This run uses the ASAP7 PDK with modified .lib files. The gates' delay, capacitance and power values were changed, so the results differ from those of the original ASAP7. The other PDK files (.lef, .gds, wire RC) are unchanged.

[src/rtl/seg_pkg.sv]
// ============================================================================
// Module  : seg_pkg
// Brief   : Shared FSM encoding, inactive levels and hex segment table for the
//           multiplexed seven-segment scan driver.
// Revision: 1.0 - initial release
// ============================================================================
`default_nettype none

package seg_pkg;

    typedef logic [0:0] scanState_t;

    localparam scanState_t c_ST_IDLE = 1'b0;
    localparam scanState_t c_ST_SHOW = 1'b1;

    localparam logic c_OFF_ACTIVE_LOW  = 1'b1;
    localparam logic c_OFF_ACTIVE_HIGH = 1'b0;

    // Active-high patterns, segment a at bit 0; entry n is the glyph for nibble n.
    localparam logic [15:0][6:0] c_HEX_SEG = {
        7'h71, 7'h79, 7'h5E, 7'h39, 7'h7C, 7'h77, 7'h6F, 7'h7F,
        7'h07, 7'h7D, 7'h6D, 7'h66, 7'h4F, 7'h5B, 7'h06, 7'h3F
    };

endpackage

`default_nettype wire

[src/rtl/hex_to_seg.sv]
// ============================================================================
// Module  : hex_to_seg
// Brief   : Combinational nibble to active-high seven-segment pattern decoder.
// Revision: 1.0 - initial release
// ============================================================================
`default_nettype none

module hex_to_seg
    import seg_pkg::*;
(
    input  logic [3:0] i_nibble,
    output logic [6:0] o_segs
);

    assign o_segs = c_HEX_SEG[i_nibble];

endmodule

`default_nettype wire

[src/rtl/seg_scan_driver.sv]
// ============================================================================
// Module  : seg_scan_driver
// Brief   : Tear-free multiplexed seven-segment scan driver with leading-zero
//           blanking and per-digit decimal points.
// Revision: 1.0 - initial release
// ============================================================================
`default_nettype none

module seg_scan_driver
    import seg_pkg::*;
#(
    parameter int NUM_DIGITS = 4,
    parameter int BLANK_LZ   = 1,
    parameter int ACTIVE_LOW = 1
) (
    input  logic                    clockIn,
    input  logic                    resetN,
    input  logic                    scanTick,
    input  logic                    enable,
    input  logic [4*NUM_DIGITS-1:0] value,
    input  logic [NUM_DIGITS-1:0]   dpIn,
    output logic [6:0]              segOut,
    output logic                    dpOut,
    output logic [NUM_DIGITS-1:0]   anodeOut,
    output logic                    frameDone
);

    localparam int                    c_IDX_W     = $clog2(NUM_DIGITS);
    localparam logic [c_IDX_W-1:0]    c_LAST_IDX  = c_IDX_W'(NUM_DIGITS - 1);
    localparam logic                  c_OFF       = (ACTIVE_LOW != 0) ? c_OFF_ACTIVE_LOW
                                                                      : c_OFF_ACTIVE_HIGH;
    localparam logic [6:0]            c_SEG_OFF   = {7{c_OFF}};
    localparam logic [NUM_DIGITS-1:0] c_ANODE_OFF = {NUM_DIGITS{c_OFF}};

    scanState_t                  r_state;
    logic [c_IDX_W-1:0]          r_index;
    logic [4*NUM_DIGITS-1:0]     r_shadowVal;
    logic [NUM_DIGITS-1:0]       r_shadowDp;
    logic [6:0]                  r_seg;
    logic                        r_dp;
    logic [NUM_DIGITS-1:0]       r_anode;
    logic                        r_frame;

    scanState_t                  w_stateNext;
    logic [c_IDX_W-1:0]          w_indexNext;
    logic                        w_loadShadow;
    logic                        w_frameNext;
    logic [4*NUM_DIGITS-1:0]     w_dispVal;
    logic [NUM_DIGITS-1:0]       w_dispDp;
    logic [NUM_DIGITS-1:0]       w_zeroAbove;
    logic [NUM_DIGITS-1:0]       w_oneHot;
    logic [3:0]                  w_nibble;
    logic                        w_digitDp;
    logic                        w_blank;
    logic                        w_allZero;
    logic [6:0]                  w_segRaw;
    logic [6:0]                  w_segNext;
    logic                        w_dpNext;
    logic [NUM_DIGITS-1:0]       w_anodeNext;

    // State, index, shadow and output registers all advance on the same edge.
    always_ff @(posedge clockIn) begin
        if (!resetN) begin
            r_state     <= c_ST_IDLE;
            r_index     <= '0;
            r_shadowVal <= '0;
            r_shadowDp  <= '0;
            r_seg       <= c_SEG_OFF;
            r_dp        <= c_OFF;
            r_anode     <= c_ANODE_OFF;
            r_frame     <= 1'b0;
        end else begin
            r_state <= w_stateNext;
            r_index <= w_indexNext;
            if (w_loadShadow) begin
                r_shadowVal <= value;
                r_shadowDp  <= dpIn;
            end
            r_seg   <= w_segNext;
            r_dp    <= w_dpNext;
            r_anode <= w_anodeNext;
            r_frame <= w_frameNext;
        end
    end

    always_comb begin
        w_stateNext  = r_state;
        w_indexNext  = r_index;
        w_loadShadow = 1'b0;
        w_frameNext  = 1'b0;
        if (!enable) begin
            w_stateNext = c_ST_IDLE;
            w_indexNext = '0;
        end else if (scanTick) begin
            if (r_state == c_ST_IDLE) begin
                w_stateNext  = c_ST_SHOW;
                w_indexNext  = '0;
                w_loadShadow = 1'b1;
            end else if (r_index == c_LAST_IDX) begin
                w_indexNext  = '0;
                w_loadShadow = 1'b1;
                w_frameNext  = 1'b1;
            end else begin
                w_indexNext = r_index + c_IDX_W'(1);
            end
        end
    end

    // On a frame start the fresh input bypasses the shadow so digit 0 is current.
    assign w_dispVal = w_loadShadow ? value : r_shadowVal;
    assign w_dispDp  = w_loadShadow ? dpIn  : r_shadowDp;

    always_comb begin
        w_nibble    = '0;
        w_digitDp   = 1'b0;
        w_oneHot    = '0;
        w_zeroAbove = '0;
        w_blank     = 1'b0;
        w_allZero   = 1'b1;
        for (int i = NUM_DIGITS - 1; i >= 0; i--) begin
            w_allZero      = w_allZero & (w_dispVal[i*4 +: 4] == 4'h0);
            w_zeroAbove[i] = w_allZero;
        end
        for (int i = 0; i < NUM_DIGITS; i++) begin
            if (w_indexNext == c_IDX_W'(i)) begin
                w_nibble    = w_dispVal[i*4 +: 4];
                w_digitDp   = w_dispDp[i];
                w_oneHot[i] = 1'b1;
                w_blank     = (BLANK_LZ != 0) && (i != 0) && w_zeroAbove[i];
            end
        end
    end

    hex_to_seg u_hexToSeg (
        .i_nibble (w_nibble),
        .o_segs   (w_segRaw)
    );

    // XOR with the inactive level maps active-high data onto either polarity.
    always_comb begin
        w_segNext   = c_SEG_OFF;
        w_dpNext    = c_OFF;
        w_anodeNext = c_ANODE_OFF;
        if (w_stateNext == c_ST_SHOW) begin
            w_anodeNext = c_ANODE_OFF ^ w_oneHot;
            w_segNext   = w_blank ? c_SEG_OFF : (w_segRaw ^ c_SEG_OFF);
            w_dpNext    = w_digitDp ^ c_OFF;
        end
    end

    assign segOut    = r_seg;
    assign dpOut     = r_dp;
    assign anodeOut  = r_anode;
    assign frameDone = r_frame;

endmodule

`default_nettype wire

[config.mk]
export PLATFORM = asap7
export DESIGN_NAME = seg_scan_driver
export DESIGN_NICKNAME = d
export VERILOG_FILES = /design/src/rtl/seg_pkg.sv /design/src/rtl/hex_to_seg.sv /design/src/rtl/seg_scan_driver.sv
export SDC_FILE = /design/constraint.sdc
export NUM_CORES = 1
export LEC_CHECK = 0
export ABC_CLOCK_PERIOD_IN_PS = 435
export BUFFER_PORTS_ARGS = -buffer_cell BUFx3_ASAP7_75t_R
export CORE_UTILIZATION = 30
export CORNER = TC
export DETAILED_ROUTE_END_ITERATION = 10
export SYNTH_ARGS = -nofsm -noshare
export SYNTH_HDL_FRONTEND = slang
export SYNTH_SLANG_ARGS = --single-unit
export TC_NLDM_LIB_FILES = /design/modified/asap7sc7p5t_AO_RVT_TT_nldm_211120.lib /design/modified/asap7sc7p5t_INVBUF_RVT_TT_nldm_220122.lib /design/modified/asap7sc7p5t_OA_RVT_TT_nldm_211120.lib /design/modified/asap7sc7p5t_SIMPLE_RVT_TT_nldm_211120.lib /design/modified/asap7sc7p5t_SEQ_RVT_TT_nldm_220123.lib
[constraint.sdc]
# times in ps, capacitances in fF
create_clock -name clockIn -period 435 [get_ports clockIn]
set_input_delay 65.25 -clock clockIn [delete_from_list [all_inputs] [get_ports clockIn]]
set_output_delay 65.25 -clock clockIn [all_outputs]
set_load 0.5 [all_outputs]
[asap7_excerpts/config.mk]
# Some lines of asap7/config.mk
# A value set with ?= is a default, which the design's own settings replace.
export DONT_USE_CELLS          = *x1p*_ASAP7* *xp*_ASAP7*
export DONT_USE_CELLS          += SDF* ICG*
export IO_PLACER_H             ?= M4
export IO_PLACER_V             ?= M5
export MIN_ROUTING_LAYER       ?= M2
export MIN_CLK_ROUTING_LAYER   ?= M4
export MAX_ROUTING_LAYER       ?= M7
[asap7_excerpts/tech.lef]
# Some lines of asap7/lef/asap7_tech_1x_201209.lef
LAYER M1
  TYPE ROUTING ;
  DIRECTION VERTICAL ;
  PITCH 0.036 ;
  WIDTH 0.018 ;
END M1
LAYER M2
  TYPE ROUTING ;
  DIRECTION HORIZONTAL ;
  WIDTH 0.018 ;
  PITCH 0.045 0.036 ;
END M2
LAYER M3
  TYPE ROUTING ;
  DIRECTION VERTICAL ;
  PITCH 0.036 ;
  WIDTH 0.018 ;
END M3
LAYER M4
  TYPE ROUTING ;
  DIRECTION HORIZONTAL ;
  PITCH 0.048 ;
  WIDTH 0.024 ;
END M4
LAYER M5
  TYPE ROUTING ;
  DIRECTION VERTICAL ;
  PITCH 0.048 ;
  WIDTH 0.024 ;
END M5
LAYER M6
  TYPE ROUTING ;
  DIRECTION HORIZONTAL ;
  PITCH 0.064 ;
  WIDTH 0.032 ;
END M6
LAYER M7
  TYPE ROUTING ;
  DIRECTION VERTICAL ;
  PITCH 0.064 ;
  WIDTH 0.032 ;
  TYPE ROUTING ;
  DIRECTION VERTICAL ;
END M7
# Some lines of asap7/lef/asap7sc7p5t_28_R_1x_220121a.lef
SITE asap7sc7p5t
  CLASS CORE ;
  SIZE 0.054 BY 0.270 ;
END asap7sc7p5t
[asap7_excerpts/setRC.tcl]
# Some lines of asap7/setRC.tcl
# Resistance in kohm and capacitance in fF, per um of wire. Final timing uses extracted values instead.
set_layer_rc -layer M2 -resistance 4.62311E-02 -capacitance 1.84542E-01
set_layer_rc -layer M3 -resistance 3.63251E-02 -capacitance 1.53955E-01
set_layer_rc -layer M4 -resistance 2.03083E-02 -capacitance 1.89434E-01
set_layer_rc -layer M5 -resistance 1.93005E-02 -capacitance 1.71593E-01
set_layer_rc -layer M6 -resistance 1.18619E-02 -capacitance 1.76146E-01
set_layer_rc -layer M7 -resistance 1.25311E-02 -capacitance 1.47030E-01
set_wire_rc -signal -resistance 3.23151E-02 -capacitance 1.73323E-01
set_wire_rc -clock -resistance 5.13971E-02 -capacitance 1.44549E-01
[asap7_excerpts/modified/cells.lib]
/* modified .lib: these are not the original PDK's values */
/* Excerpt of the modified library that the flow read. Cells: for some kinds of gate, the type with
   the most instances after synthesis of the first run. Some cells of the worst setup path after
   synthesis of the first run are included. Some of that path's arcs have their delay table, with
   only the index points near the path's slews and loads. Further tables are examples, with their
   first few index points only. All files have the units and conditions of the first. Other cells,
   attributes and tables are omitted. */
/* /design/modified/asap7sc7p5t_AO_RVT_TT_nldm_211120.lib (modified) */
library (asap7sc7p5t_AO_RVT_TT_nldm_211120) {
  delay_model : table_lookup;
  capacitive_load_unit (1,ff);
  leakage_power_unit : "1pW";
  time_unit : "1ps";
  voltage_unit : "1V";
  nom_voltage : 0.7;
  lu_table_template (delay_template_7x7_x1) {
    variable_1 : input_net_transition;
    variable_2 : total_output_net_capacitance;
  }
  power_lut_template (power_template_7x7_x1) {
    variable_1 : input_transition_time;
    variable_2 : total_output_net_capacitance;
  }
  cell (AO21x1_ASAP7_75t_R) {
    area : 0.08748;
    leakage_power () {
      value : 86.1464;
    }
    pin (Y) {
      direction : output;
      function : "(A1 * A2) + (B)";
      internal_power () {
        related_pin : "B";
        when : "(!A1 * !A2)";
        rise_power (power_template_7x7_x1) {
          index_1 ("5, 10, 20");
          index_2 ("0.72, 1.44, 2.88");
          values ( \
            "0.115222, 0.119844, 0.123627", \
            "0.11048, 0.11484, 0.118763", \
            "0.105833, 0.109508, 0.114458" \
          );
        }
      }
    }
    pin (A1) {
      direction : input;
      capacitance : 0.689471;
      rise_capacitance : 0.689471;
      fall_capacitance : 0.678874;
    }
    pin (A2) {
      direction : input;
      capacitance : 0.706825;
      rise_capacitance : 0.706825;
      fall_capacitance : 0.706316;
    }
    pin (B) {
      direction : input;
      capacitance : 0.707714;
      rise_capacitance : 0.699992;
      fall_capacitance : 0.707714;
    }
  }
  cell (AO21x2_ASAP7_75t_R) {
    area : 0.10206;
    pin (Y) {
      direction : output;
      function : "(A1 * A2) + (B)";
      timing () {
        related_pin : "A2";
        timing_sense : positive_unate;
        timing_type : combinational;
        cell_rise (delay_template_7x7_x1) {
          index_1 ("10, 20, 40");
          index_2 ("2.88, 5.76, 11.52");
          values ( \
            "24.492, 30.5941, 41.8954", \
            "27.4458, 33.5292, 44.8256", \
            "32.5818, 38.708, 49.9975" \
          );
        }
      }
    }
    pin (A1) {
      direction : input;
      capacitance : 0.68986;
      rise_capacitance : 0.68986;
      fall_capacitance : 0.68047;
    }
    pin (A2) {
      direction : input;
      capacitance : 0.709032;
      rise_capacitance : 0.709032;
      fall_capacitance : 0.708534;
    }
    pin (B) {
      direction : input;
      capacitance : 0.709833;
      rise_capacitance : 0.700855;
      fall_capacitance : 0.709833;
    }
  }
}
/* /design/modified/asap7sc7p5t_INVBUF_RVT_TT_nldm_220122.lib (modified) */
library (asap7sc7p5t_INVBUF_RVT_TT_nldm_211120) {
  lu_table_template (delay_template_7x7_x1) {
    variable_1 : input_net_transition;
    variable_2 : total_output_net_capacitance;
  }
  cell (BUFx12f_ASAP7_75t_R) {
    area : 0.26244;
    pin (Y) {
      direction : output;
      function : "A";
      timing () {
        related_pin : "A";
        timing_sense : positive_unate;
        timing_type : combinational;
        cell_rise (delay_template_7x7_x1) {
          index_1 ("40, 80");
          index_2 ("11.52, 23.04, 46.08");
          values ( \
            "28.5335, 33.2671, 41.891", \
            "35.5385, 40.3079, 48.9811" \
          );
        }
      }
    }
    pin (A) {
      direction : input;
      capacitance : 2.71774;
      rise_capacitance : 2.71774;
      fall_capacitance : 2.71604;
    }
  }
  cell (BUFx2_ASAP7_75t_R) {
    area : 0.0729;
    leakage_power () {
      value : 70.9415;
    }
    pin (Y) {
      direction : output;
      function : "A";
    }
    pin (A) {
      direction : input;
      capacitance : 0.619764;
      rise_capacitance : 0.619764;
      fall_capacitance : 0.619707;
    }
  }
  cell (INVx1_ASAP7_75t_R) {
    area : 0.04374;
    leakage_power () {
      value : 34.2764;
    }
    pin (Y) {
      direction : output;
      function : "!A";
      timing () {
        related_pin : "A";
        timing_sense : negative_unate;
        timing_type : combinational;
        cell_rise (delay_template_7x7_x1) {
          index_1 ("5, 10");
          index_2 ("0.72, 1.44, 2.88");
          values ( \
            "5.38758, 7.67618, 12.1489", \
            "6.7855, 9.0604, 13.5041" \
          );
        }
      }
    }
    pin (A) {
      direction : input;
      capacitance : 0.681921;
      rise_capacitance : 0.681921;
      fall_capacitance : 0.681612;
    }
  }
}
/* /design/modified/asap7sc7p5t_OA_RVT_TT_nldm_211120.lib (modified) */
library (asap7sc7p5t_OA_RVT_TT_nldm_211120) {
  lu_table_template (delay_template_7x7_x1) {
    variable_1 : input_net_transition;
    variable_2 : total_output_net_capacitance;
  }
  cell (OA211x2_ASAP7_75t_R) {
    area : 0.11664;
    leakage_power () {
      value : 85.5608;
    }
    pin (Y) {
      direction : output;
      function : "(A1 * B * C) + (A2 * B * C)";
    }
    pin (A1) {
      direction : input;
      capacitance : 0.502735;
      rise_capacitance : 0.497617;
      fall_capacitance : 0.502735;
    }
    pin (A2) {
      direction : input;
      capacitance : 0.532415;
      rise_capacitance : 0.532151;
      fall_capacitance : 0.532415;
    }
    pin (B) {
      direction : input;
      capacitance : 0.405626;
      rise_capacitance : 0.405626;
      fall_capacitance : 0.399175;
    }
    pin (C) {
      direction : input;
      capacitance : 0.416588;
      rise_capacitance : 0.416588;
      fall_capacitance : 0.407732;
    }
  }
  cell (OAI21x1_ASAP7_75t_R) {
    area : 0.11664;
    pin (Y) {
      direction : output;
      function : "(!A1 * !A2) + (!B)";
      timing () {
        related_pin : "A2";
        timing_sense : negative_unate;
        timing_type : combinational;
        cell_rise (delay_template_7x7_x1) {
          index_1 ("20, 40, 80");
          index_2 ("5.76, 11.52");
          values ( \
            "27.9212, 46.1698", \
            "32.3037, 50.7034", \
            "40.2657, 59.5281" \
          );
        }
      }
    }
    pin (A1) {
      direction : input;
      capacitance : 1.14577;
      rise_capacitance : 1.14577;
      fall_capacitance : 1.12996;
    }
    pin (A2) {
      direction : input;
      capacitance : 0.981072;
      rise_capacitance : 0.981072;
      fall_capacitance : 0.980995;
    }
    pin (B) {
      direction : input;
      capacitance : 1.28821;
      rise_capacitance : 1.28601;
      fall_capacitance : 1.28821;
    }
  }
}
/* /design/modified/asap7sc7p5t_SIMPLE_RVT_TT_nldm_211120.lib (modified) */
library (asap7sc7p5t_SIMPLE_RVT_TT_nldm_211120) {
  lu_table_template (delay_template_7x7_x1) {
    variable_1 : input_net_transition;
    variable_2 : total_output_net_capacitance;
  }
  power_lut_template (power_template_7x7_x1) {
    variable_1 : input_transition_time;
    variable_2 : total_output_net_capacitance;
  }
  cell (AND2x2_ASAP7_75t_R) {
    area : 0.08748;
    leakage_power () {
      value : 131.812;
    }
    pin (Y) {
      direction : output;
      function : "(A * B)";
    }
    pin (A) {
      direction : input;
      capacitance : 0.41566;
      rise_capacitance : 0.41566;
      fall_capacitance : 0.404289;
    }
    pin (B) {
      direction : input;
      capacitance : 0.452637;
      rise_capacitance : 0.452381;
      fall_capacitance : 0.452637;
    }
  }
  cell (AND5x1_ASAP7_75t_R) {
    area : 0.11664;
    pin (Y) {
      direction : output;
      function : "(A * B * C * D * E)";
      timing () {
        related_pin : "A";
        timing_sense : positive_unate;
        timing_type : combinational;
        cell_rise (delay_template_7x7_x1) {
          index_1 ("5, 10");
          index_2 ("5.76, 11.52, 23.04");
          values ( \
            "61.121, 87.2418, 137.934", \
            "62.353, 88.4582, 139.195" \
          );
        }
      }
    }
    pin (A) {
      direction : input;
      capacitance : 0.44329;
      rise_capacitance : 0.441647;
      fall_capacitance : 0.44329;
    }
    pin (B) {
      direction : input;
      capacitance : 0.402189;
      rise_capacitance : 0.402189;
      fall_capacitance : 0.393003;
    }
    pin (C) {
      direction : input;
      capacitance : 0.401391;
      rise_capacitance : 0.401391;
      fall_capacitance : 0.391202;
    }
    pin (D) {
      direction : input;
      capacitance : 0.402629;
      rise_capacitance : 0.402629;
      fall_capacitance : 0.39153;
    }
    pin (E) {
      direction : input;
      capacitance : 0.434321;
      rise_capacitance : 0.434321;
      fall_capacitance : 0.422359;
    }
  }
  cell (MAJx2_ASAP7_75t_R) {
    area : 0.13122;
    leakage_power () {
      value : 157.313;
    }
    pin (Y) {
      direction : output;
      function : "(A * B) + (A * C) + (B * C)";
      timing () {
        related_pin : "A";
        timing_sense : positive_unate;
        timing_type : combinational;
        cell_rise (delay_template_7x7_x1) {
          index_1 ("5, 10, 20");
          index_2 ("1.44, 2.88");
          values ( \
            "18.3175, 21.5678", \
            "19.5644, 22.8083", \
            "22.2986, 25.5298" \
          );
        }
      }
    }
    pin (A) {
      direction : input;
      capacitance : 0.675308;
      rise_capacitance : 0.674897;
      fall_capacitance : 0.675308;
    }
    pin (B) {
      direction : input;
      capacitance : 1.27431;
      rise_capacitance : 1.26421;
      fall_capacitance : 1.27431;
    }
    pin (C) {
      direction : input;
      capacitance : 1.08368;
      rise_capacitance : 1.08368;
      fall_capacitance : 1.08274;
    }
  }
  cell (NAND2x1_ASAP7_75t_R) {
    area : 0.08748;
    leakage_power () {
      value : 65.6896;
    }
    pin (Y) {
      direction : output;
      function : "(!A) + (!B)";
      timing () {
        related_pin : "A";
        timing_sense : negative_unate;
        timing_type : combinational;
        cell_rise (delay_template_7x7_x1) {
          index_1 ("5, 10");
          index_2 ("0.72, 1.44, 2.88");
          values ( \
            "10.4809, 13.4747, 19.314", \
            "12.2134, 15.3055, 21.1254" \
          );
        }
      }
    }
    pin (A) {
      direction : input;
      capacitance : 0.980281;
      rise_capacitance : 0.980281;
      fall_capacitance : 0.944431;
    }
    pin (B) {
      direction : input;
      capacitance : 0.980428;
      rise_capacitance : 0.978955;
      fall_capacitance : 0.980428;
    }
  }
  cell (NOR2x1_ASAP7_75t_R) {
    area : 0.08748;
    leakage_power () {
      value : 45.1345;
    }
    pin (Y) {
      direction : output;
      function : "(!A * !B)";
      internal_power () {
        related_pin : "B";
        rise_power (power_template_7x7_x1) {
          index_1 ("5, 10");
          index_2 ("0.72, 1.44, 2.88");
          values ( \
            "0.171061, 0.174413, 0.176822", \
            "0.165637, 0.170796, 0.172227" \
          );
        }
      }
    }
    pin (A) {
      direction : input;
      capacitance : 1.02139;
      rise_capacitance : 0.983018;
      fall_capacitance : 1.02139;
    }
    pin (B) {
      direction : input;
      capacitance : 1.03752;
      rise_capacitance : 1.03752;
      fall_capacitance : 1.035;
    }
  }
  cell (NOR2x2_ASAP7_75t_R) {
    area : 0.1458;
    pin (Y) {
      direction : output;
      function : "(!A * !B)";
      timing () {
        related_pin : "A";
        timing_sense : negative_unate;
        timing_type : combinational;
        cell_fall (delay_template_7x7_x1) {
          index_1 ("40, 80");
          index_2 ("1.44, 2.88, 5.76, 11.52");
          values ( \
            "20.9415, 25.4159, 32.4728, 43.8381", \
            "28.1694, 33.9452, 43.7735, 58.9271" \
          );
        }
      }
    }
    pin (A) {
      direction : input;
      capacitance : 1.96941;
      rise_capacitance : 1.89989;
      fall_capacitance : 1.96941;
    }
    pin (B) {
      direction : input;
      capacitance : 2.09185;
      rise_capacitance : 2.09185;
      fall_capacitance : 2.08439;
    }
  }
  cell (OR3x1_ASAP7_75t_R) {
    area : 0.08748;
    leakage_power () {
      value : 66.187;
    }
    pin (Y) {
      direction : output;
      function : "(A) + (B) + (C)";
      timing () {
        related_pin : "A";
        timing_sense : positive_unate;
        timing_type : combinational;
        cell_rise (delay_template_7x7_x1) {
          index_1 ("5, 10");
          index_2 ("0.72, 1.44");
          values ( \
            "10.3777, 12.7647", \
            "11.6847, 14.0672" \
          );
        }
      }
    }
    pin (A) {
      direction : input;
      capacitance : 0.567849;
      rise_capacitance : 0.567849;
      fall_capacitance : 0.565836;
    }
    pin (B) {
      direction : input;
      capacitance : 0.53094;
      rise_capacitance : 0.520073;
      fall_capacitance : 0.53094;
    }
    pin (C) {
      direction : input;
      capacitance : 0.531214;
      rise_capacitance : 0.519334;
      fall_capacitance : 0.531214;
    }
  }
}
/* /design/modified/asap7sc7p5t_SEQ_RVT_TT_nldm_220123.lib (modified) */
library (asap7sc7p5t_SEQ_RVT_TT_nldm_220123) {
  lu_table_template (delay_template_7x7) {
    variable_1 : input_net_transition;
    variable_2 : total_output_net_capacitance;
  }
  power_lut_template (passive_power_template_7x1) {
    variable_1 : input_transition_time;
  }
  cell (DFFHQNx1_ASAP7_75t_R) {
    area : 0.2916;
    leakage_power () {
      value : 165.411;
    }
    pin (QN) {
      direction : output;
      function : "IQN";
      timing () {
        related_pin : "CLK";
        timing_sense : non_unate;
        timing_type : rising_edge;
        cell_rise (delay_template_7x7) {
          index_1 ("5, 10");
          index_2 ("2.88, 5.76, 11.52");
          values ( \
            "74.0217, 90.5231, 119.83", \
            "76.1705, 92.6697, 121.977" \
          );
        }
      }
    }
    pin (CLK) {
      direction : input;
      capacitance : 0.488978;
      rise_capacitance : 0.488701;
      fall_capacitance : 0.488978;
      internal_power () {
        when : "(!D * !QN)";
        fall_power (passive_power_template_7x1) {
          index_1 ("5, 10, 20");
          values ( \
            "0.378732, 0.376467, 0.372574" \
          );
        }
      }
    }
    pin (D) {
      direction : input;
      capacitance : 0.575587;
      rise_capacitance : 0.575587;
      fall_capacitance : 0.572377;
    }
    ff (IQN,IQNN) {
      clocked_on : "CLK";
      next_state : "!D";
    }
  }
}
(results with the modified .lib)
Use of the excerpt's cells after synthesis of the first run --
Cells by type:
- DFFHQNx1 | count 36, total area 10.498 um^2
- INVx1 | count 29, total area 1.268 um^2
- AO21x1 | count 23, total area 2.012 um^2
- NOR2x1 | count 23, total area 2.012 um^2
- AND2x2 | count 17, total area 1.487 um^2
- OA211x2 | count 10, total area 1.166 um^2
- NAND2x1 | count 10, total area 0.875 um^2
- OR3x1 | count 7, total area 0.612 um^2
- OAI21x1 | count 5, total area 0.583 um^2
- AO21x2 | count 5, total area 0.510 um^2
- BUFx2 | count 5, total area 0.364 um^2
- AND5x1 | count 4, total area 0.467 um^2
- NOR2x2 | count 3, total area 0.437 um^2
- BUFx12f | count 2, total area 0.525 um^2
- MAJx2 | count 1, total area 0.131 um^2
- types not in the excerpt (19) | count 55, total area 6.911 um^2
- total | count 235, total area 29.860 um^2

Worst setup path after synthesis of the first run, arc by arc --
No wires, ideal clock.
Start of the path: kind reg-to-reg, launch clock arrival 0.0 ps
Arc by arc:
- DFFHQNx1 | arc CLK to QN, transitions rise to rise, input transition 0.0 ps, output load 4.23 fF, arc delay 79.6 ps
- NOR2x2 | arc A to Y, transitions rise to fall, input transition 59.8 ps, output load 3.71 fF, arc delay 32.1 ps
- OAI21x1 | arc A2 to Y, transitions fall to rise, input transition 33.5 ps, output load 8.12 fF, arc delay 38.4 ps
- BUFx12f | arc A to Y, transitions rise to rise, input transition 68.0 ps, output load 12.79 fF, arc delay 34.0 ps
- AO21x2 | arc A2 to Y, transitions rise to rise, input transition 17.2 ps, output load 3.45 fF, arc delay 27.8 ps
- AND4x1 | arc A to Y, transitions rise to rise, input transition 19.7 ps, output load 0.70 fF, arc delay 33.3 ps
- AO21x1 | arc B to Y, transitions rise to rise, input transition 16.2 ps, output load 0.44 fF, arc delay 15.5 ps
- AND5x1 | arc A to Y, transitions rise to rise, input transition 8.8 ps, output load 0.69 fF, arc delay 39.1 ps
- AO21x2 | arc A1 to Y, transitions rise to rise, input transition 18.3 ps, output load 4.08 fF, arc delay 28.4 ps
- AO221x2 | arc C to Y, transitions rise to rise, input transition 22.2 ps, output load 0.58 fF, arc delay 23.6 ps
At the end point: data arrival time 351.7 ps, required time 410.0 ps, slack 58.3 ps

(results with the modified .lib)
==> results of run 1 <==
[worst paths after layout]
| path | startpoint | end | slack, ps | depth (start not counted) |
|---|---|---|---|---|
| min reg2reg | r_shadowVal[2] | r_shadowVal[2] | 75 | 2 |
| max reg2reg | r_index[0] | segOut[1] | 27 | 9 |
| max | r_index[0] | segOut[1] | 27 | 9 |
| min | dpIn[1] | r_shadowDp[1] | 24 | 2 |
[sequential cells by signal, indices dropped and copies added, names as in the netlist]
| signal | flops |
|---|---|
| dpOut | 1 |
| anodeOut | 4 |
| frameDone | 1 |
| segOut | 7 |
| r_shadowDp | 4 |
| r_state | 1 |
| r_index | 2 |
| r_shadowVal | 16 |
[worst reg2reg max path, delay by kind of cell (launching register included)]
kind | cells | stage delay, ps
buf+inv | 1 | 47
compound gates | 5 | 192
flops | 1 | 96
simple gates | 3 | 73
[kinds of logic (layout without fill, tap and decap cells)]
family,Yosys count,in the layout,share of synthesized area (%)
flip-flops,36,36,35.2
AND/OR/NAND/NOR,84,84,27.0
buffers and inverters,44,78,10.4
adder cells (fa/ha/maj),1,1,0.439
AO/OA/AOI/OAI,70,70,27.1
[placed cells by master, fill, tap and decap left out]
cell and n:
AO221x1 1, BUFx6f 1, AOI221x1 1, AND5x1 4
BUFx10 1, OA21x2 4, MAJx2 1, BUFx2 6
OA22x2 3, NOR3x1 1, AND4x1 2, OA211x2 10
INVx3 1, AND3x1 6, NAND3x1 1, BUFx3 40
AO222x2 3, OR2x2 5, AND2x4 4, AO21x1 23
AO32x1 1, DFFHQNx1 36, OAI21x1 5, AND2x2 17
OA222x2 2, AO21x2 5, AND3x2 1, AO221x2 5
NAND2x1 10, INVx1 29, AOI21x1 7, NOR2x1 23
OR3x1 7, NOR2x2 3
[metal layers]
| metal | wire length (µm) | vias to the layer above | part of all wire [%] | GRT usage [%] |
|---|---|---|---|---|
| M1 | - | 873 | - | - |
| M7 | 0 | - | 0 | 0 |
| M4 | 36 | 27 | 6.7 | 1.87 |
| M6 | 0 | 0 | 0 | 0 |
| M5 | 22 | 0 | 4.1 | 1.66 |
| M2 | 222 | 1099 | 41 | 10.7 |
| M3 | 258 | 89 | 48 | 8.87 |
[where the power goes]
part / internal (mW) / leakage (nW) / switching, mW / total (mW)
combinational: 0.0272 / 14.4 / 0.0272 / 0.0544
sequential: 0.0684 / 5.73 / 0.00238 / 0.0708
clock: 0.0270 / 0.424 / 0.0346 / 0.0616
[through the flow]
stage / total power, mW / util (%) / hold WS (ps)
floorplan: 0.120 / - / 66.4
global placement: 0.128 / 35.0 / 75.7
detailed placement: 0.128 / 35.0 / 75.9
CTS: 0.188 / 35.7 / 23.2
global route: 0.194 / 35.7 / 20.5
finish: 0.187 / 35.7 / 23.9
[final cells by class]
cell class              count  area (µm²)
well taps                  72        2.10
clock inverters             1      0.0729
repair buffers             41        3.65
clock buffers               7       0.642
inverters                  29        1.27
fillers                   476        62.1
flip-flops and latches     36        10.5
multi-input cells         155        16.3
==> results by group, run 1 <==
Status
  • Status: finished, final reports clean

Yosys
  • Most frequent cell after synthesis: DFFHQNx1
  • Syn Nets: 259
  • Leading area contributor after synthesis: DFFHQNx1
  • Synthesized area: 29.9 µm²
  • Top_reg_cell synth: DFFHQNx1
  • Synth warn: 1
  • Top post-synthesis cells by area: DFFHQNx1 35%, AO21x1 6.7%, NOR2x1 6.7%
  • Async SR Flop Fraction: 0%
  • Synthesis-stage register bit count: 36
  • Syn avg cell area: 0.127 µm²
  • Top cell type's share of synthesized area: 35.2%
  • Post-synth top cells: 36 x DFFHQNx1, 29 x INVx1, 23 x AO21x1, 23 x NOR2x1, 17 x AND2x2
  • Sequential area share after synthesis: 35.2%
  • Post-synth cell types: 34
  • Synth Instances: 235

Routing
  • Routed vias/inst: 6.12
  • Final wirelength: 539 µm
  • Routed wire per std cell: 1.58 µm
  • Drt pass-1 iters: 5
  • Drt first-iter violations: 57
  • DRC Markers: 0
  • Final ANT Viol Nets: 0
  • Via count: 2,088

Setup path
  • Worst endpoint required time: 491 ps
  • Setup crit end kind: register
  • Slowest cell on crit path: DFFHQNx1
  • CP cell instances: NOR2x2, OAI21x1, BUFx6f, NOR2x2, AO21x1, AO222x2, AND2x4, AO21x1, AO221x2
  • Crit path largest cell delay: 96 ps
  • Worst Path Max Fanout: 16
  • Crit Path Class: register to register
  • Crit path max-delay family: compound AO/OA/AOI/OAI gates
  • Critical Path Source Type: register
  • WP data arrival: 464 ps
  • Buffers & Inverters on Critical Path: 1

Global routing
  • All-layer global routing usage: 4.72%
  • Largest net degree at the start of global routing: 17
  • Congestion Overflow GR: 0
  • First-pass GRT wire length: 900 µm
  • Vias in the first global route: 1,974

Final layout
  • Share of layout cells above drive strength 1: 41.6%
  • Non-Filler Instances: 341
  • Synth-to-layout area growth: 15.5%
  • Final #Nets: 292
  • Final Cell Area: 34.5 µm²
  • Antenna diode count: 0

Place
  • Place WS: 30.7 ps
  • Post-Place Cells: 333
  • Hpwl dp: 417 µm
  • Port bufs: 36
  • Dpl cell area: 33.8 µm²
  • Global placement routability congestion: 0.518

STA
  • Slew @ Worst Pin: 120 ps
  • # setup viols final: 0
  • Max-slew violations: 0
  • Highest Clock Rate: 2.45 GHz
  • PnR worst setup slack: 26.5 ps
  • Final Hold Vio Count: 0
  • Min cycle time layout: 408 ps
  • Setup TNS: 0 ps
  • Final period util: 93.9%
  • RSZ-0062 raised after global routing: false
  • Rel. slew slack: 62.6%
  • Max Clock Skew: 5.17 ps

Power and ir drop
  • Leak Pwr: 20.6 nW
  • Maximum VDD drop: 1.31 mV
  • Cell Pwr Density: 5410 nW/µm²

Flow run
  • Max Cap Viol: 0

Clock network
  • # hold bufs at CTS: 0
  • Number of setup buffers added after CTS: 0
  • Post-cts sizing count: 0
  • Num CTS Buffers: 5
  • Clk sinks: 36
  • H-Tree Level Count: 2
  • CTS root buf: BUFx2
  • CTS tree: built
  • Clock buffer depth: 2
  • Worst-path clk slew: 38 ps
  • Worst-Skew Late Latency: 57 ps

Floorplanning
  • Die X: 12.0 µm
  • IO Count: 37
  • DIE AREA: 143 µm²
  • Core Area: 96.6 µm²
  • Initial Util: 30.9%
  • Site row count: 36
  • Die height: 12.0 µm

Worst hold path
  • Hold Path Class: input pin to register
Power figures use the tool's default switching activity.
==> inputs of run 2 (changes only) <==
--- a/config.mk
+++ b/config.mk
@@ -7,2 +7,3 @@
 export LEC_CHECK = 0
+export ABC_AREA = 1
 export ABC_CLOCK_PERIOD_IN_PS = 435
@@ -12,2 +13,3 @@
 export DETAILED_ROUTE_END_ITERATION = 10
+export SKIP_LAST_GASP = 1
 export SYNTH_ARGS = -nofsm -noshare
--- a/constraint.sdc
+++ b/constraint.sdc
@@ -4,2 +4,2 @@
 set_output_delay 65.25 -clock clockIn [all_outputs]
-set_load 0.5 [all_outputs]
+set_load 2 [all_outputs]
(results with the modified .lib)
==> results by group, run 2 <==
Setup path
  • Reg2reg path depth: 9
  • Worst Path Max Fanout: 16
  • WP data arrival: 427 ps
  • CP cell instances: OAI21x1, NAND2x2, BUFx3, NAND2x2, OAI22x1, OAI21x1, NAND2x1, OR3x1, NAND3x1
  • R2R Path Start: r_index[0]
  • Crit Path Class: register to register
  • Setup crit end kind: register
  • Critical Path Source Type: register
  • R2R Path End: segOut[3]
  • FF-to-FF setup slack: 49 ps
  • Crit path largest cell delay: 101 ps
  • Worst endpoint required time: 476 ps
  • Slowest cell on crit path: DFFHQNx1

Yosys
  • Post-synth cell types: 23
  • Synth warn: 1
  • Most frequent cell after synthesis: OAI21x1
  • Top cell type's share of synthesized area: 36.1%
  • Synth Instances: 230
  • Synthesized area: 29.0 µm²
  • Synthesis-stage register bit count: 36
  • Syn avg cell area: 0.126 µm²
  • Leading area contributor after synthesis: DFFHQNx1
  • Post-synth top cells: 51 x OAI21x1, 36 x DFFHQNx1, 36 x INVx1
  • Async SR Flop Fraction: 0%
  • Top_reg_cell synth: DFFHQNx1
  • Syn Nets: 254
  • Top post-synthesis cells by area: DFFHQNx1 36%, OAI21x1 20%, NAND2x1 7.5%
  • Sequential area share after synthesis: 36.1%

Final layout
  • Synth-to-layout area growth: 17.4%
  • Commonest non-fill, non-tap cells in the layout: 51 x OAI21x1, 38 x BUFx3, 36 x INVx1, 36 x DFFHQNx1, 25 x NAND2x1
  • Non-Filler Instances: 339
  • Final #Nets: 290
  • Largest Register: r_shadowVal
  • Commonest non-fill, non-tap cell in the layout: OAI21x1
  • Antenna diode count: 0
  • Post-Route Utilization: 35.9%
  • Share of layout cells above drive strength 1: 24.3%
  • Largest register FFs: 16

STA
  • Slew @ Worst Pin: 145 ps
  • Max-slew violations: 0
  • Final period util: 88.7%
  • RSZ-0062 raised after global routing: false
  • Rel. slew slack: 54.5%
  • Min cycle time layout: 386 ps
  • Final Hold Vio Count: 0
  • Highest Clock Rate: 2.59 GHz
  • Max Clock Skew: 5.02 ps
  • # setup viols final: 0
  • Setup TNS: 0 ps

Global routing
  • Vias in the first global route: 1,815
  • Congestion Overflow GR: 0
  • All-layer global routing usage: 4.66%
  • Largest net degree at the start of global routing: 20
  • First-pass GRT wire length: 826 µm

Floorplanning
  • DIE AREA: 140 µm²
  • Die X: 11.8 µm
  • Core Area: 95.0 µm²
  • Initial Util: 30.6%
  • Die height: 11.8 µm
  • IO Count: 37
  • Site row count: 36

Worst hold path
  • Hold path cells: 3
  • Worst Hold End: r_shadowVal[1]
  • Hold Path Class: input pin to register
  • Hold Path Origin: value[1]

Clock network
  • CTS tree: built
  • H-Tree Level Count: 2
  • Post-cts sizing count: 0
  • Worst-path clk slew: 39 ps
  • Number of setup buffers added after CTS: 0
  • CTS root buf: BUFx2
  • Worst-Skew Late Latency: 58 ps
  • Clock buffer depth: 2
  • # hold bufs at CTS: 0
  • Clk sinks: 36
  • Num CTS Buffers: 5

Routing
  • Drt pass-1 iters: 4
  • Routed wire per std cell: 1.47 µm
  • Via count: 1,852
  • Final ANT Viol Nets: 0
  • Drt first-iter violations: 25
  • Routed vias/inst: 5.46
  • Final wirelength: 500 µm
  • DRC Markers: 0

Flow run
  • Max Cap Viol: 0

Power and ir drop
  • Comb power frac: 30.4%
  • Internal power: 115 µW
  • Maximum VDD drop: 1.43 mV
  • Clock power share: 32.3%
  • Cell Pwr Density: 5600 nW/µm²
  • Seq pwr share: 37.3%
  • P_sw: 76.3 µW
  • Switch share: 40.0%
  • Leak Pwr: 17.3 nW

Place
  • Global placement routability congestion: 0.531
  • Hpwl dp: 405 µm
  • Port bufs: 36
  • Post-Place Cells: 331

Status
  • Status: finished, final reports clean
==> run 2: critical path, delay by kind of cell, from the launching register on <==
kind | cells | cell delay, ps
AO/OA/AOI/OAI | 3 | 92
buffers and inverters | 1 | 41
flip-flops | 1 | 101
AND/OR/NAND/NOR | 5 | 127
==> run 2: worst max path at each step <==
stage | from | slack (ps) | cells after the start | endpoint
global placement | r_index[0] | 61 | 10 | segOut[0]
finish | r_index[0] | 49 | 9 | segOut[3]
global route | r_index[0] | 33 | 10 | segOut[0]
CTS | r_index[0] | 52 | 9 | segOut[3]
detailed placement | r_index[0] | 57 | 9 | segOut[3]
floorplan | r_index[0] | 93 | 10 | segOut[3]
==> run 2: cells by family after synthesis <==
group / share of synthesized area (%)
compound gates: 28.6
buf+inv: 9.79
flops: 36.1
simple gates: 25.5
==> run 2: layout make-up <==
type	instances	area [µm²]
Sequential cell	36	10.5
Multi-Input combinational cell	146	15.7
Inverter	39	1.75
Timing Repair Buffer	38	3.32
Tap cell	72	2.10
Fill cell	509	60.9
Clock buffer	6	0.569
Clock inverter	2	0.160
==> run 2: layer usage <==
layer  vias up  GRT usage, %  wire (µm)
M7           -             0          0
M6           0             0          0
M5           0          1.87         27
M4          25          2.21         44
M3          72          8.45        216
M2         945          10.5        212
M1         810             -          -
==> run 2: power by group through the flow <==
stage               logic (mW)  clock network [mW]  registers [mW]
detailed placement      0.0585                   0          0.0740
global placement        0.0584                   0          0.0740
finish                  0.0581              0.0617          0.0711
CTS                     0.0586              0.0633          0.0711
global route            0.0616              0.0665          0.0714
floorplan               0.0477                   0          0.0738
==> run 2: metrics by stage <==
step	setup slack, ps	area [µm²]	power (mW)	hold slack (ps)
after global placement	61.0	33.4	0.132	71.7
final	49.0	34.1	0.191	19.2
after floorplan	93.0	29.0	0.121	70.2
after global routing	33.4	34.1	0.199	16.0
after detailed placement	57.0	33.4	0.133	72.5
after CTS	52.0	34.1	0.193	19.1
